## src/rtl/flash_reader.sv

```systemverilog
// flash_reader: SPI mode-0 flash read engine streaming little-endian 32-bit words.
// Define FLASH_READER_FAST_READ_EN for fast read (0x0B plus 8 dummy clocks).
module flash_reader #(
  parameter int WordCountBitWidth = 16,
  parameter int AddressBitWidth   = 24
) (
  input  logic                         clk,
  input  logic                         rst,
  input  logic                         start,
  input  logic [AddressBitWidth-1:0]   address,
  input  logic [WordCountBitWidth-1:0] word_count,
  output logic                         busy,
  output logic                         done,
  output logic [31:0]                  data_out,
  output logic                         data_valid,
  input  logic                         data_ready,
  output logic                         flash_clk,
  output logic                         flash_mosi,
  input  logic                         flash_miso,
  output logic                         flash_cs
);

  localparam int TxW    = 8 + AddressBitWidth;
  localparam int CntMax = (AddressBitWidth > 32) ? AddressBitWidth : 32;
  localparam int CntW   = $clog2(CntMax) + 1;

`ifdef FLASH_READER_FAST_READ_EN
  localparam logic [7:0] Cmd = 8'h0B;
`else
  localparam logic [7:0] Cmd = 8'h03;
`endif

  typedef enum logic [2:0] {
    Idle,
    SendCommand,
    SendAddress,
    Dummy,
    ReadData,
    Finish
  } state_e;

  state_e                       state_q;
  logic                         phase_q;
  logic                         stall_q;
  logic [CntW-1:0]              bit_cnt_q;
  logic [TxW-1:0]               tx_q;
  logic [31:0]                  rx_q;
  logic [WordCountBitWidth-1:0] words_left_q;
  logic [31:0]                  data_out_q;
  logic                         data_valid_q;
  logic                         busy_q;
  logic                         done_q;
  logic                         cs_q;
  logic                         sclk_q;
  logic                         mosi_q;

  logic        accept_d;
  logic        can_load_d;
  logic        word_end_d;
  logic        last_word_d;
  logic [31:0] rx_swap_d;

  assign accept_d    = data_valid_q & data_ready;
  assign can_load_d  = ~data_valid_q | data_ready;
  assign last_word_d = words_left_q == WordCountBitWidth'(1);
  assign rx_swap_d   = {rx_q[7:0], rx_q[15:8], rx_q[23:16], rx_q[31:24]};

  // A word is complete at the end of its 32nd high phase, or while parked.
  assign word_end_d = stall_q |
                      (state_q == ReadData && phase_q &&
                       bit_cnt_q == CntW'(31));

  always_ff @(posedge clk) begin
    if (rst) begin
      state_q      <= Idle;
      phase_q      <= 1'b0;
      stall_q      <= 1'b0;
      bit_cnt_q    <= '0;
      tx_q         <= '0;
      rx_q         <= '0;
      words_left_q <= '0;
      data_out_q   <= '0;
      data_valid_q <= 1'b0;
      busy_q       <= 1'b0;
      done_q       <= 1'b0;
      cs_q         <= 1'b1;
      sclk_q       <= 1'b0;
      mosi_q       <= 1'b0;
    end else begin
      done_q <= 1'b0;
      if (accept_d) data_valid_q <= 1'b0;
      unique case (state_q)
        Idle: begin
          if (start) begin
            if (word_count == '0) begin
              done_q  <= 1'b1;
              state_q <= Finish;
            end else begin
              words_left_q <= word_count;
              tx_q         <= {Cmd, address};
              mosi_q       <= Cmd[7];
              cs_q         <= 1'b0;
              busy_q       <= 1'b1;
              phase_q      <= 1'b0;
              stall_q      <= 1'b0;
              bit_cnt_q    <= '0;
              state_q      <= SendCommand;
            end
          end
        end
        Finish: state_q <= Idle;
        default: begin
          if (word_end_d) begin
            sclk_q  <= 1'b0;
            phase_q <= 1'b0;
            if (can_load_d) begin
              stall_q      <= 1'b0;
              data_out_q   <= rx_swap_d;
              data_valid_q <= 1'b1;
              bit_cnt_q    <= '0;
              words_left_q <= words_left_q - WordCountBitWidth'(1);
              if (last_word_d) begin
                cs_q    <= 1'b1;
                busy_q  <= 1'b0;
                done_q  <= 1'b1;
                state_q <= Finish;
              end
            end else begin
              stall_q <= 1'b1;
            end
          end else if (!phase_q) begin
            sclk_q  <= 1'b1;
            phase_q <= 1'b1;
            if (state_q == ReadData) rx_q <= {rx_q[30:0], flash_miso};
          end else begin
            sclk_q    <= 1'b0;
            phase_q   <= 1'b0;
            tx_q      <= tx_q << 1;
            mosi_q    <= tx_q[TxW-2];
            bit_cnt_q <= bit_cnt_q + CntW'(1);
            unique case (state_q)
              SendCommand: begin
                if (bit_cnt_q == CntW'(7)) begin
                  bit_cnt_q <= '0;
                  state_q   <= SendAddress;
                end
              end
              SendAddress: begin
                if (bit_cnt_q == CntW'(AddressBitWidth - 1)) begin
                  bit_cnt_q <= '0;
`ifdef FLASH_READER_FAST_READ_EN
                  state_q   <= Dummy;
`else
                  state_q   <= ReadData;
`endif
                end
              end
              Dummy: begin
                if (bit_cnt_q == CntW'(7)) begin
                  bit_cnt_q <= '0;
                  state_q   <= ReadData;
                end
              end
              default: ;
            endcase
          end
        end
      endcase
    end
  end

  assign busy       = busy_q;
  assign done       = done_q;
  assign data_out   = data_out_q;
  assign data_valid = data_valid_q;
  assign flash_clk  = sclk_q;
  assign flash_mosi = mosi_q;
  assign flash_cs   = cs_q;

endmodule

```

## config.mk

```make
export PLATFORM = ihp-sg13g2
export DESIGN_NAME = flash_reader
export DESIGN_NICKNAME = d
export VERILOG_FILES = /design/src/rtl/flash_reader.sv
export SDC_FILE = /design/constraint.sdc
export NUM_CORES = 1
export LEC_CHECK = 0
export BUFFER_PORTS_ARGS = -buffer_cell sg13g2_buf_4
export CORE_MARGIN = 20
export CORE_UTILIZATION = 41
export CTS_CLUSTER_SIZE = 4
export DETAILED_ROUTE_END_ITERATION = 6
export GPL_TIMING_DRIVEN = 0
export SLEW_MARGIN = 20
export SYNTH_ARGS = -nofsm -noshare
export SYNTH_HDL_FRONTEND = slang
export SYNTH_SLANG_ARGS = --single-unit
```

## constraint.sdc

```tcl
create_clock -name clk -period 2.1 [get_ports clk]
set_input_delay 0.42 -clock clk [delete_from_list [all_inputs] [get_ports clk]]
set_output_delay 0.42 -clock clk [all_outputs]
set_load 0.01 [all_outputs]
```

==> metrics.csv, run 1 <==
stage,metric,value,unit
global_routing,global router's overall resource usage,7.51,%
detailed_routing,DR iter-0 viols,231,
timing,RSZ-0062 raised after global routing,false,
detailed_routing,Final ANT Viol Nets,0,
die,io pins,83,
cells_and_area,final instance area,0.0164,mm²
logic_synthesis,top cells by area in the synthesized netlist,"sg13g2_dfrbpq_1, sg13g2_a21oi_1, sg13g2_nand2_1, sg13g2_nand2_2, sg13g2_mux2_1",
cells_and_area,number of filler cells placed in the layout,1615,
placement,total placed instance area,0.0149,mm²
pwr,power spent charging and discharging nets,2500,µW
cts,Clock H-tree levels,5,
run,maximum capacitance violations,0,
setup_path,path type of the worst setup path,flip-flop to flip-flop,
setup_path,Max Fanout on Critical Path,8,
detailed_routing,length of the first detailed-routing pass in iterations,4,
pwr,Pwr Density,589,mW/mm²
setup_path,crit-path cells,"buf_4, buf_1, nor3_2, and3_1, buf_2, a21oi_1, and2_1, buf_2, buf_1, a221oi_1",
logic_synthesis,largest area contributor in the netlist,sg13g2_dfrbpq_1,
timing,max-fanout violation count,1,
cells_and_area,Synth-to-Final Area Change,32.0,%
timing,maximum clock frequency,546,MHz
logic_synthesis,sequential element share of the synthesized area,50.4,%
cts,TritonCTS clock tree,done,
cells_and_area,net total in the final layout,1106,
worst_hold_path,min-delay src,flash_miso,
logic_synthesis,area share of the largest cell type after synthesis,50.4,%
outcome,failing checks,max-fanout violations,
cts,CTS buffer count,49,
cts,quantity of gates resized following cts,0,
die,Initial Util,42.1,%
setup_path,start point of the critical path,state_q[0]$_SDFFE_PP0P_,
setup_path,endpoint class of the critical path,flip-flop,
timing,share of the clock period used by the worst path after layout,87.3,%
detailed_routing,number of vias after detailed routing,5807,
timing,final-report hold violation count,0,
die,Die Ht,214,µm
placement,gp weighted congestion,0.495,
timing,"Setup violations, final",0,
timing,Least-Margin Pin Slew,0.527,ns
setup_path,"Slowest-stage cell, CP",sg13g2_a21oi_1,
cts,number of sinks handled by clock tree synthesis,128,
global_routing,initial antenna violation count,0,
setup_path,Critical Path Source Type,flip-flop,
setup_path,reg-to-reg setup timing slack,0.27,ns
cts,clock-pin slew on the worst setup and hold paths,0.02,ns
pwr,Reg power frac,41.9,%
worst_hold_path,number of instances on the worst hold path,3,
pwr,share of total power consumed by net switching,25.8,%
timing,fin. max-slew vios,0,
logic_synthesis,share of the synthesized netlist area taken by xor and xnor gates,0.233,%
logic_synthesis,Mapped Cells,750,
logic_synthesis,simple-gate share of the synthesized area,24.9,%
logic_synthesis,proportion of synthesized area in mux cells,4.23,%
cells_and_area,Ant. Diodes,0,
setup_path,worst reg2reg path endpoint,words_left_q[0]$_SDFFE_PP0P_,
pwr,share of power burned in the clock network,32.7,%
placement,total instance count after detailed placement,1008,
setup_path,launching point of the worst reg2reg path,state_q[0]$_SDFFE_PP0P_,
die,Well Taps,0,
detailed_routing,number of design rule violations left after detail routing,0,
die,die area,0.0459,mm²
logic_synthesis,share of the synthesized area in compound gates (AO/OA/AOI/OAI),13.8,%
timing,Tmin final,1.83,ns
logic_synthesis,Seq cells post-synth,128,
cts,hold-fix buffer count after cts,0,
logic_synthesis,post-synthesis instance area,0.0124,mm²
logic_synthesis,Yosys warnings,1,
detailed_routing,Avg WL per Cell,23.6,µm
setup_path,worst-case reg-to-reg path depth,10,
detailed_routing,ratio of routed vias to standard cells,5.48,
setup_path,required time at the endpoint of the critical path,2.31,ns
logic_synthesis,"Avg Cell Area, Syn",16.6,µm²
die,Die Wd,214,µm
outcome,run status,"finished, violations left",
global_routing,grt ovf,0,
cells_and_area,"leading cell types in the layout, fill and taps excluded","sg13g2_dfrbpq_1, sg13g2_tiehi, sg13g2_nand2_1, sg13g2_buf_1, sg13g2_a21oi_1",
setup_path,critical path data arrival time,2.04,ns
placement,Detail Placement HPWL,19300,µm
worst_hold_path,Hold Path Class,input pin to flip-flop,
cts,number of buffers on the longest clock path,3,
pwr,total internal power,7180,µW
setup_path,Setup crit end,words_left_q[0]$_SDFFE_PP0P_,
logic_synthesis,number of distinct library cell variants in the gate-level netlist after synthesis,37,
logic_synthesis,main combinational cell family by area after synthesis,simple AND/OR/NAND/NOR gates,
pwr,maximum VDD drop,0.00791,V
die,standard cell core area,0.0296,mm²
cts,Clock Tree Root,sg13g2_buf_8,
timing,final worst clock skew,0.00823,ns
placement,Port Buffer Count,81,
timing,Slew Limit Headroom,79.0,%
cts,# Post-CTS Setup Buffers,0,
pwr,P_leak,0.932,µW
detailed_routing,total routed wirelength,25000,µm
cells_and_area,ratio of cells with drive above 1 in the final layout,24.4,%
global_routing,wire length of the first global-routing pass,39800,µm
cells_and_area,non-filler instance count after layout,1059,
die,Core Rows,45,
global_routing,vias in the first global route,6158,
global_routing,largest net degree at the start of global routing,17,
pwr,combinational power share,25.4,%
cts,"Clk Latency, worst-skew pair",0.37,ns
timing,final sum of negative setup slack,0,ns
setup_path,CP max stage delay,0.20,ns
[how the worst min path moves through the flow]
stage	slack (ns)	to
detailed placement	0.29	busy$_SDFFE_PP0P_
global route	0.22	rx_q[0]$_SDFFE_PP0P_
finish	0.23	rx_q[0]$_SDFFE_PP0P_
floorplan	0.27	tx_q[26]$_SDFFE_PP0P_
CTS	0.21	rx_q[0]$_SDFFE_PP0P_
global placement	0.28	tx_q[30]$_SDFFE_PP0P_
[kinds of logic (layout without fill, tap and decap cells)]
kind of cell,after synthesis,in the layout
flops,128,128
mux,29,29
simple gates,350,350
xor+xnor,2,2
compound gates,163,163
buf+inv,77,259
other cells,1,128
[per-stage QoR]
stage	hold slack (ns)	setup slack [ns]	utilization [%]	power, µW
floorplan	0.273	0.647	-	5790
global placement	0.281	0.359	49.2	6340
detailed placement	0.288	0.157	50.4	6510
CTS	0.215	0.136	55.5	9690
global route	0.221	0.0721	55.6	10100
finish	0.230	0.267	55.6	9670
[cell usage after synthesis (all sizes together)]
library cell  number
nand2b            14
xnor2              1
or2                3
and3               4
dfrbpq           128
buf               66
nor2              71
and4               2
nor2b              7
o21ai             29
nand4              8
a22oi              5
a21o               9
nand2            161
mux2              29
inv               11
and2              10
xor2               1
or3                5
a221oi             6
nor4               9
a21oi            114
nand3b             2
tiehi              1
nor3              39
nand3             15
[sequential cells by signal (all words and copies together), names as in the netlist]
name and cells:
data_out 32, rx_q 32, tx_q 31, words_left_q 16
bit_cnt_q 6, state_q 3, busy 1, data_valid 1
done 1, flash_clk 1, flash_cs 1, flash_mosi 1
phase_q 1, stall_q 1
[critical path, delay by kind of cell (launching register included)]
family / cells / cell delay (ns)
buf+inv: 5 / 0.61
simple gates: 3 / 0.52
compound gates: 2 / 0.39
flops: 1 / 0.16
[routing by layer]
metal | vias to the layer above | GRT usage, % | routed length [µm]
Metal5 | - | 0 | 0
Metal1 | 3140 | - | -
Metal3 | 46 | 12.2 | 11400
Metal2 | 2621 | 18.5 | 13400
Metal4 | 0 | 0 | 209
[final cells by class]
class                      instances  area [µm²]  share of cell area, %
buffer                            66         737                   4.49
clock buffer                      49        1500                   9.16
inverter                          11        59.9                  0.365
multi-input combinational        544        5370                   32.7
sequential                       128        6270                   38.2
tie                              128         929                   5.66
timing repair buffer             133        1550                   9.47
[power by group through the flow]
| stage | clock (µW) | sequential [µW] | combinational, µW |
|---|---|---|---|
| 6_report | 3160 | 4050 | 2460 |
| 5_1_grt | 3320 | 4080 | 2730 |
| 4_1_cts | 3200 | 4050 | 2450 |
| 3_5_place_dp | 0 | 4080 | 2430 |
| 3_3_place_gp | 0 | 4070 | 2280 |
| 2_1_floorplan | 0 | 4040 | 1750 |
Note: power is estimated with default switching activity, not from simulation.
==> run 2: changes to the inputs <==
--- a/config.mk
+++ b/config.mk
@@ -5,6 +5,7 @@
 export SDC_FILE = /design/constraint.sdc
 export NUM_CORES = 1
 export LEC_CHECK = 0
+export ABC_AREA = 1
 export BUFFER_PORTS_ARGS = -buffer_cell sg13g2_buf_4
 export CORE_MARGIN = 20
 export CORE_UTILIZATION = 41
==> run 2 against run 1 <==
  * The run still ends with max-fanout violations unresolved
  * Critical endpoint is now words_left_q[6]$_SDFFE_PP0P_
  * Register-to-register slack lost 0.07 ns
  * Largest power group unchanged
  * Sequential power grew 13%
  * Total power grew 9.4%
  * Non-clock buffer count shrank 25
  * Synthesized cell count grew 1.3%
  * Core utilization grew 1.5 points
  * Maximum frequency shrank 3.8%
  * Combinational power grew 16%
  * Hold slack lost 0.040 ns
  * Routed wire length shrank 6.4%
  * Critical path depth grew 4
  * Die area shrank 5.0%
==> metrics.csv, run 2 <==
stage,metric,value,unit,change
outcome,run status,"finished, violations left",,
outcome,failing checks,max-fanout violations,,
pwr,share of power burned in the clock network,29.9,%,-2.8 points
cells_and_area,register area,0.00627,mm²,unchanged
setup_path,Critical Path Source Type,flip-flop,,
worst_hold_path,Hold Path Class,input pin to flip-flop,,
die,die area,0.0436,mm²,-5.0%
worst_hold_path,min-delay src,rst,,
cells_and_area,number of filler cells placed in the layout,1518,,-6.0%
global_routing,largest net degree at the start of global routing,17,,unchanged
global_routing,wire length of the first global-routing pass,37500,µm,-5.8%
cells_and_area,ratio of cells with drive above 1 in the final layout,15.7,%,-8.7 points
pwr,power spent charging and discharging nets,2860,µW,+15%
die,Initial Util,42.7,%,+0.57 points
detailed_routing,number of design rule violations left after detail routing,0,,unchanged
setup_path,"Slowest-stage cell, CP",sg13g2_buf_1,,
cts,Clock H-tree levels,5,,unchanged
detailed_routing,Final ANT Viol Nets,0,,unchanged
cts,number of buffers on the longest clock path,3,,unchanged
timing,Tmin final,1.91,ns,+0.0732 ns
detailed_routing,Metal3 layer wire length in the routed design,10900,µm,-4.4%
timing,final sum of negative setup slack,0,ns,unchanged
die,Die Wd,209,µm,-2.5%
cells_and_area,"leading cell types in the layout, fill and taps excluded","sg13g2_a21oi_1, sg13g2_dfrbpq_1, sg13g2_tiehi, sg13g2_o21ai_1, sg13g2_inv_1",,
die,Die Ht,209,µm,-2.5%
placement,Detail Placement HPWL,18200,µm,-5.9%
cells_and_area,most common library cell in the layout ignoring fill and taps,sg13g2_a21oi_1,,
setup_path,count of buffering cells on the critical path with inverters included,5,,unchanged
die,standard cell core area,0.0274,mm²,-7.3%
logic_synthesis,most numerous cell in the Yosys netlist,sg13g2_a21oi_1,,
detailed_routing,number of vias after detailed routing,5693,,-2.0%
logic_synthesis,Mapped Cells,760,,+1.3%
detailed_routing,Avg WL per Cell,22.0,µm,-6.8%
run,maximum capacitance violations,0,,unchanged
pwr,share of total power consumed by net switching,27.1,%,+1.3 points
pwr,Pwr Density,677,mW/mm²,+15%
cts,quantity of gates resized following cts,0,,unchanged
setup_path,worst reg2reg path endpoint,words_left_q[6]$_SDFFE_PP0P_,,
cts,TritonCTS clock tree,done,,
die,Core Rows,43,,-4.4%
pwr,total internal power,7720,µW,+7.5%
die,io pins,83,,unchanged
cts,hold-fix buffer count after cts,0,,unchanged
pwr,P_leak,0.835,µW,-10%
pwr,Reg power frac,43.1,%,+1.2 points
setup_path,Max Fanout on Critical Path,8,,unchanged
pwr,combinational power share,27.0,%,+1.6 points
setup_path,cell family with most CP delay,simple AND/OR/NAND/NOR gates,,
logic_synthesis,number of distinct library cell variants in the gate-level netlist after synthesis,31,,-16%
logic_synthesis,commonest cells in the netlist,"sg13g2_a21oi_1, sg13g2_dfrbpq_1, sg13g2_o21ai_1",,
timing,"Setup violations, final",0,,unchanged
cts,CTS buffer count,49,,unchanged
placement,total instance count after detailed placement,1014,,+0.60%
logic_synthesis,sequential element share of the synthesized area,53.7,%,+3.3 points
timing,share of the clock period used by the worst path after layout,90.8,%,+3.5 points
pwr,maximum VDD drop,0.0135,V,+71%
timing,Least-Margin Pin Slew,0.283,ns,-0.244 ns
cells_and_area,Synth-to-Final Area Change,33.7,%,
detailed_routing,length of the first detailed-routing pass in iterations,4,,unchanged
setup_path,endpoint class of the critical path,flip-flop,,
cts,"Clk Latency, worst-skew pair",0.37,ns,about the same
logic_synthesis,post-synthesis instance area,0.0117,mm²,-6.1%
detailed_routing,total Metal4 wirelength after detailed routing,486,µm,+130%
cts,number of sinks handled by clock tree synthesis,128,,unchanged
worst_hold_path,number of instances on the worst hold path,2,,-1
detailed_routing,DR iter-0 viols,271,,+17%
logic_synthesis,area share of the largest cell type after synthesis,53.7,%,+3.3 points
detailed_routing,total routed wirelength,23400,µm,-6.4%
setup_path,CP max stage delay,0.25,ns,+0.05 ns
setup_path,launching point of the worst reg2reg path,state_q[1]$_SDFFE_PP0P_,,
timing,fin. max-slew vios,0,,unchanged
setup_path,path type of the worst setup path,flip-flop to flip-flop,,
cells_and_area,area of the multi-input gates,0.00432,mm²,-20%
setup_path,Crit. path cell count,14,,+4
die,Well Taps,0,,unchanged
setup_path,required time at the endpoint of the critical path,2.34,ns,+0.03 ns
cts,Clock Tree Root,sg13g2_buf_8,,
cts,# Post-CTS Setup Buffers,0,,unchanged
detailed_routing,routed length on Metal2,12000,µm,-10%
cells_and_area,non-filler instance count after layout,1063,,+0.38%
setup_path,reg-to-reg setup timing slack,0.19,ns,-0.07 ns
logic_synthesis,Seq cells post-synth,128,,unchanged
timing,RSZ-0062 raised after global routing,false,,
pwr,post-layout power,10600,µW,+9.4%
global_routing,global router's overall resource usage,7.35,%,-0.16 points
setup_path,worst-case reg-to-reg path depth,14,,+4
logic_synthesis,"Avg Cell Area, Syn",15.4,µm²,-7.3%
detailed_routing,ratio of routed vias to standard cells,5.36,,-2.3%
cells_and_area,Ant. Diodes,0,,unchanged
timing,max-fanout violation count,1,,unchanged
placement,gp weighted congestion,0.516,,+4.3%
cts,clock-pin slew on the worst setup and hold paths,0.02,ns,about the same
timing,Slew Limit Headroom,88.7,%,+9.7 points
logic_synthesis,top cells by area in the synthesized netlist,"sg13g2_dfrbpq_1, sg13g2_a21oi_1, sg13g2_o21ai_1, sg13g2_inv_1, sg13g2_nand2_1",,
logic_synthesis,Yosys warnings,1,,unchanged
cells_and_area,net total in the final layout,1110,,+0.36%
global_routing,vias in the first global route,5991,,-2.7%
timing,final-report hold violation count,0,,unchanged
timing,maximum clock frequency,525,MHz,-3.8%
setup_path,crit-path cells,"nor2_2, nand2_2, buf_8, nor2_2, nand3_1, nand2_1, nor2_2, nand2_2, buf_1, inv_8, buf_16, buf_1, o21ai_1, a21oi_1",,
cells_and_area,final core area utilization,57.0,%,+1.5 points
global_routing,initial antenna violation count,0,,unchanged
placement,Port Buffer Count,81,,unchanged
timing,final worst clock skew,0.0107,ns,+0.00251 ns
setup_path,critical path data arrival time,2.15,ns,+0.11 ns
global_routing,grt ovf,0,,unchanged
setup_path,most frequent cell on the critical path,sg13g2_nor2_2,,
logic_synthesis,main flop type after synthesis,sg13g2_dfrbpq_1,,
worst_hold_path,worst min-delay path endpoint,words_left_q[5]$_SDFFE_PP0P_,,
logic_synthesis,largest area contributor in the netlist,sg13g2_dfrbpq_1,,
-- run 2: changes by cell type in the layout (fill, tap and decap cells not counted), sizes merged, moves of 29 or more --
cell,delta
mux2,-29
inv,+88
a21oi,+37
o21ai,+78
nand2,-91
nor2b,+29
-- run 2: worst max path at each step --
stage                         startpoint                            end
2_1_floorplan              word_count[4]  words_left_q[14]$_SDFFE_PP0P_
3_3_place_gp               word_count[3]          tx_q[18]$_SDFFE_PP0P_
3_5_place_dp               word_count[3]   words_left_q[6]$_SDFFE_PP0P_
4_1_cts          state_q[1]$_SDFFE_PP0P_   words_left_q[6]$_SDFFE_PP0P_
5_1_grt        bit_cnt_q[2]$_SDFFE_PP0P_       data_out[7]$_SDFFE_PP0P_
6_report         state_q[1]$_SDFFE_PP0P_   words_left_q[6]$_SDFFE_PP0P_
-- run 2: cell type report --
class / count / area share [%]
plain buffers: 47 / 3.40
clock buffers: 49 / 9.63
inverters: 99 / 3.57
multi-input cells: 485 / 27.6
flip-flops and latches: 128 / 40.1
tie cells: 128 / 5.95
repair buffers: 127 / 9.66
-- run 2: cell families (layout without fill, tap and decap cells) --
logic type	after synthesis	after routing	share of synthesized area, %
buffers and inverters	146	322	9.32
other	1	128	0.0621
DFF	128	128	53.7
xor gates and xnor gates	8	8	0.994
and+or+nand+nor	217	217	15.7
AOI/OAI and AO/OA	260	260	20.2
-- run 2: worst reg2reg max path, delay by kind of cell (launching register included) --
kind	cells	stage delay, ns
flip-flops	1	0.21
buffers and inverters	5	0.65
AO/OA/AOI/OAI	2	0.19
AND/OR/NAND/NOR	7	0.70
-- run 2: metal layers --
metal   global-route usage (%)  share of wire [%]  vias to the layer above
Metal2                    17.0                 51                     2493
Metal5                       0              0.038                        -
Metal3                    12.7                 47                       91
Metal1                       -                  -                     3106
Metal4                   0.131                2.1                        3
-- run 2: power by group through the flow --
| stage | logic, µW | registers [µW] | clock network, µW |
|---|---|---|---|
| after floorplan | 1890 | 4530 | 0 |
| after global placement | 2670 | 4570 | 0 |
| after detailed placement | 2850 | 4590 | 0 |
| after CTS | 2870 | 4560 | 3200 |
| after global routing | 3200 | 4620 | 3330 |
| final | 2860 | 4560 | 3170 |
-- run 2: through the flow --
step           instance area, µm²  hold WS (ns)  worst slack [ns]
3_5_place_dp                14100         0.282            0.0405
2_1_floorplan               12600         0.268             0.753
5_1_grt                     15600         0.173            0.0353
6_report                    15600         0.190             0.194
4_1_cts                     15600         0.172             0.195
3_3_place_gp                13800         0.279             0.377
==> run 3: changes to the inputs <==
--- a/config.mk
+++ b/config.mk
@@ -12,6 +12,7 @@
 export CTS_CLUSTER_SIZE = 4
 export DETAILED_ROUTE_END_ITERATION = 6
 export GPL_TIMING_DRIVEN = 0
+export REMOVE_ABC_BUFFERS = 1
 export SLEW_MARGIN = 20
 export SYNTH_ARGS = -nofsm -noshare
 export SYNTH_HDL_FRONTEND = slang
==> run 3 against run 2 <==
  * Hold slack worse by 0.0012 ns
  * Total power is 3.0% lower
  * Sequential cell count is the same
  * Non-clock buffer count fell by 17
  * Global-route usage fell by 0.68 points
  * Critical path depth grew 2
  * Die area unchanged
  * Clock skew fell by 0.0057 ns
  * The run still ends with max-fanout violations unresolved
==> metrics.csv, run 3 (synthesis results as in run 2) <==
stage,metric,value,unit,change
setup_path,start point of the critical path,state_q[1]$_SDFFE_PP0P_,,
pwr,power spent charging and discharging nets,2720,µW,-5.1%
timing,maximum clock frequency,515,MHz,-1.9%
cells_and_area,Ant. Diodes,0,,unchanged
cells_and_area,ratio of cells with drive above 1 in the final layout,15.6,%,-0.13 points
timing,Least-Margin Pin Slew,0.282,ns,-0.00158 ns
pwr,share of total power consumed by net switching,26.4,%,-0.60 points
die,die area,0.0436,mm²,unchanged
placement,Detail Placement HPWL,16300,µm,-10%
run,maximum capacitance violations,0,,unchanged
global_routing,vias in the first global route,5615,,-6.3%
setup_path,"Slowest-stage cell, CP",sg13g2_dfrbpq_1,,
die,io pins,83,,unchanged
cts,number of buffers on the longest clock path,3,,unchanged
cells_and_area,net total in the final layout,1093,,-1.5%
setup_path,path type of the worst setup path,flip-flop to flip-flop,,
detailed_routing,DR iter-0 viols,184,,-32%
cells_and_area,"leading cell types in the layout, fill and taps excluded","sg13g2_a21oi_1, sg13g2_dfrbpq_1, sg13g2_tiehi, sg13g2_o21ai_1, sg13g2_inv_1",,
cts,clock-pin slew on the worst setup and hold paths,0.02,ns,about the same
cells_and_area,area of the multi-input gates,0.00432,mm²,unchanged
setup_path,endpoint class of the critical path,flip-flop,,
cells_and_area,number of filler cells placed in the layout,1543,,+1.6%
cts,hold-fix buffer count after cts,0,,unchanged
timing,max-fanout violation count,1,,unchanged
timing,RSZ-0062 raised after global routing,false,,
pwr,post-layout power,10300,µW,-3.0%
global_routing,grt ovf,0,,unchanged
setup_path,required time at the endpoint of the critical path,2.34,ns,about the same
placement,post-placement setup slack,-0.352,ns,-0.393 ns
detailed_routing,Final ANT Viol Nets,0,,unchanged
cts,TritonCTS clock tree,done,,
cells_and_area,register area,0.00627,mm²,unchanged
cells_and_area,most common library cell in the layout ignoring fill and taps,sg13g2_a21oi_1,,
timing,share of the clock period used by the worst path after layout,92.5,%,+1.7 points
placement,gp weighted congestion,0.516,,about the same
pwr,share of power burned in the clock network,30.6,%,+0.7 points
pwr,Reg power frac,44.3,%,+1.2 points
detailed_routing,total routed wirelength,21400,µm,-8.8%
detailed_routing,uppermost signal routing layer after detailed routing,Metal4,,
placement,Port Buffer Count,82,,+1.2%
timing,Tmin final,1.94,ns,+0.0366 ns
timing,"Setup violations, final",0,,unchanged
timing,final sum of negative setup slack,0,ns,unchanged
detailed_routing,length of the first detailed-routing pass in iterations,4,,unchanged
pwr,total internal power,7550,µW,-2.2%
pwr,maximum VDD drop,0.00762,V,-44%
cts,Clock Tree Root,sg13g2_buf_8,,
detailed_routing,Avg WL per Cell,20.4,µm,-7.3%
detailed_routing,number of design rule violations left after detail routing,0,,unchanged
setup_path,CP max stage delay,0.21,ns,-0.04 ns
timing,worst-case setup margin in the final layout,0.157,ns,-0.0366 ns
detailed_routing,routed length on Metal2,11900,µm,-0.70%
die,Die Ht,209,µm,unchanged
detailed_routing,number of vias after detailed routing,5414,,-4.9%
pwr,Pwr Density,669,mW/mm²,-1.2%
die,Core Rows,43,,unchanged
outcome,run status,"finished, violations left",,
timing,final worst clock skew,0.00508,ns,-0.00567 ns
timing,final-report hold violation count,0,,unchanged
timing,Slew Limit Headroom,88.8,%,about the same
cts,Clock H-tree levels,5,,unchanged
detailed_routing,ratio of routed vias to standard cells,5.18,,-3.4%
outcome,failing checks,max-fanout violations,,
global_routing,largest net degree at the start of global routing,17,,unchanged
setup_path,critical path data arrival time,2.18,ns,+0.03 ns
cts,number of sinks handled by clock tree synthesis,128,,unchanged
detailed_routing,Metal3 layer wire length in the routed design,9280,µm,-15%
global_routing,wire length of the first global-routing pass,34400,µm,-8.3%
timing,final hold slack,0.189,ns,-0.00121 ns
setup_path,launching point of the worst reg2reg path,state_q[1]$_SDFFE_PP0P_,,
setup_path,crit-path cells,"nor2_2, nand2_2, buf_4, buf_2, nor2_2, nand3_1, nand2_1, inv_1, nand2_1, nor2_1, buf_2, buf_2, buf_2, buf_2, o21ai_1, a21oi_1",,
setup_path,Critical Path Source Type,flip-flop,,
die,Well Taps,0,,unchanged
cts,"Clk Latency, worst-skew pair",0.37,ns,about the same
global_routing,initial antenna violation count,0,,unchanged
cells_and_area,Synth-to-Final Area Change,31.3,%,
global_routing,global router's overall resource usage,6.67,%,-0.68 points
setup_path,Max Fanout on Critical Path,8,,unchanged
worst_hold_path,Hold Path Class,input pin to flip-flop,,
die,Die Wd,209,µm,unchanged
worst_hold_path,min-delay src,rst,,
cts,CTS buffer count,49,,unchanged
die,standard cell core area,0.0274,mm²,unchanged
die,Initial Util,42.7,%,unchanged
setup_path,most frequent cell on the critical path,sg13g2_buf_2,,
pwr,combinational power share,25.1,%,-1.9 points
timing,fin. max-slew vios,0,,unchanged
pwr,P_leak,0.848,µW,+1.5%
detailed_routing,total Metal4 wirelength after detailed routing,158,µm,-67%
==> run 3: changes by cell type in the layout (fill, tap and decap cells not counted), sizes merged <==
cell         before  now
buf             221  206
dlygate4sd2       2    0
==> run 3: power by group through the flow <==
stage	registers (µW)	logic (µW)	clock network [µW]
floorplan	4530	1650	0
global placement	4570	2390	0
detailed placement	4580	2530	0
CTS	4560	2580	3190
global route	4610	2930	3320
finish	4550	2570	3150
==> run 3: routing by layer <==
metal,up-vias,global-route usage (%)
Metal1,3048,-
Metal2,2327,16.9
Metal3,39,10.5
Metal4,0,0
Metal5,-,0
==> run 3: critical path: cells and delay by family, from the launching register on <==
family | cells | cell delay, ns
flops | 1 | 0.21
simple gates | 7 | 0.65
compound gates | 2 | 0.15
buf+inv | 7 | 0.80
==> run 3: area by class of cell <==
cell class,count,area share (%)
clock buffer,49,9.80
inverter,99,3.63
multi-input combinational,485,28.1
sequential,128,40.9
tie,128,6.05
timing repair buffer,157,11.5
==> run 3: final timing paths <==
path	endpoint	slack (ns)	cells after the start
setup / recovery	tx_q[12]$_SDFFE_PP0P_	0.16	16
setup reg to reg	tx_q[12]$_SDFFE_PP0P_	0.16	16
hold / removal	words_left_q[11]$_SDFFE_PP0P_	0.19	2
hold reg to reg	data_out[18]$_SDFFE_PP0P_	0.28	2
==> run 3: what timing repair did <==
action,in CTS,in global routing
endpoints found under the setup margin,48,51
pin swaps,1,2
gates resized for setup,11,3
setup buffers,1,3
==> run 3: per-stage QoR <==
stage | utilization [%] | instances | cell area [µm²]
floorplan | - | 840 | 12100
global placement | 48.4 | 922 | 13300
detailed placement | 50.3 | 994 | 13800
CTS | 55.9 | 1043 | 15300
global route | 56.0 | 1046 | 15300
finish | 56.0 | 1046 | 15300
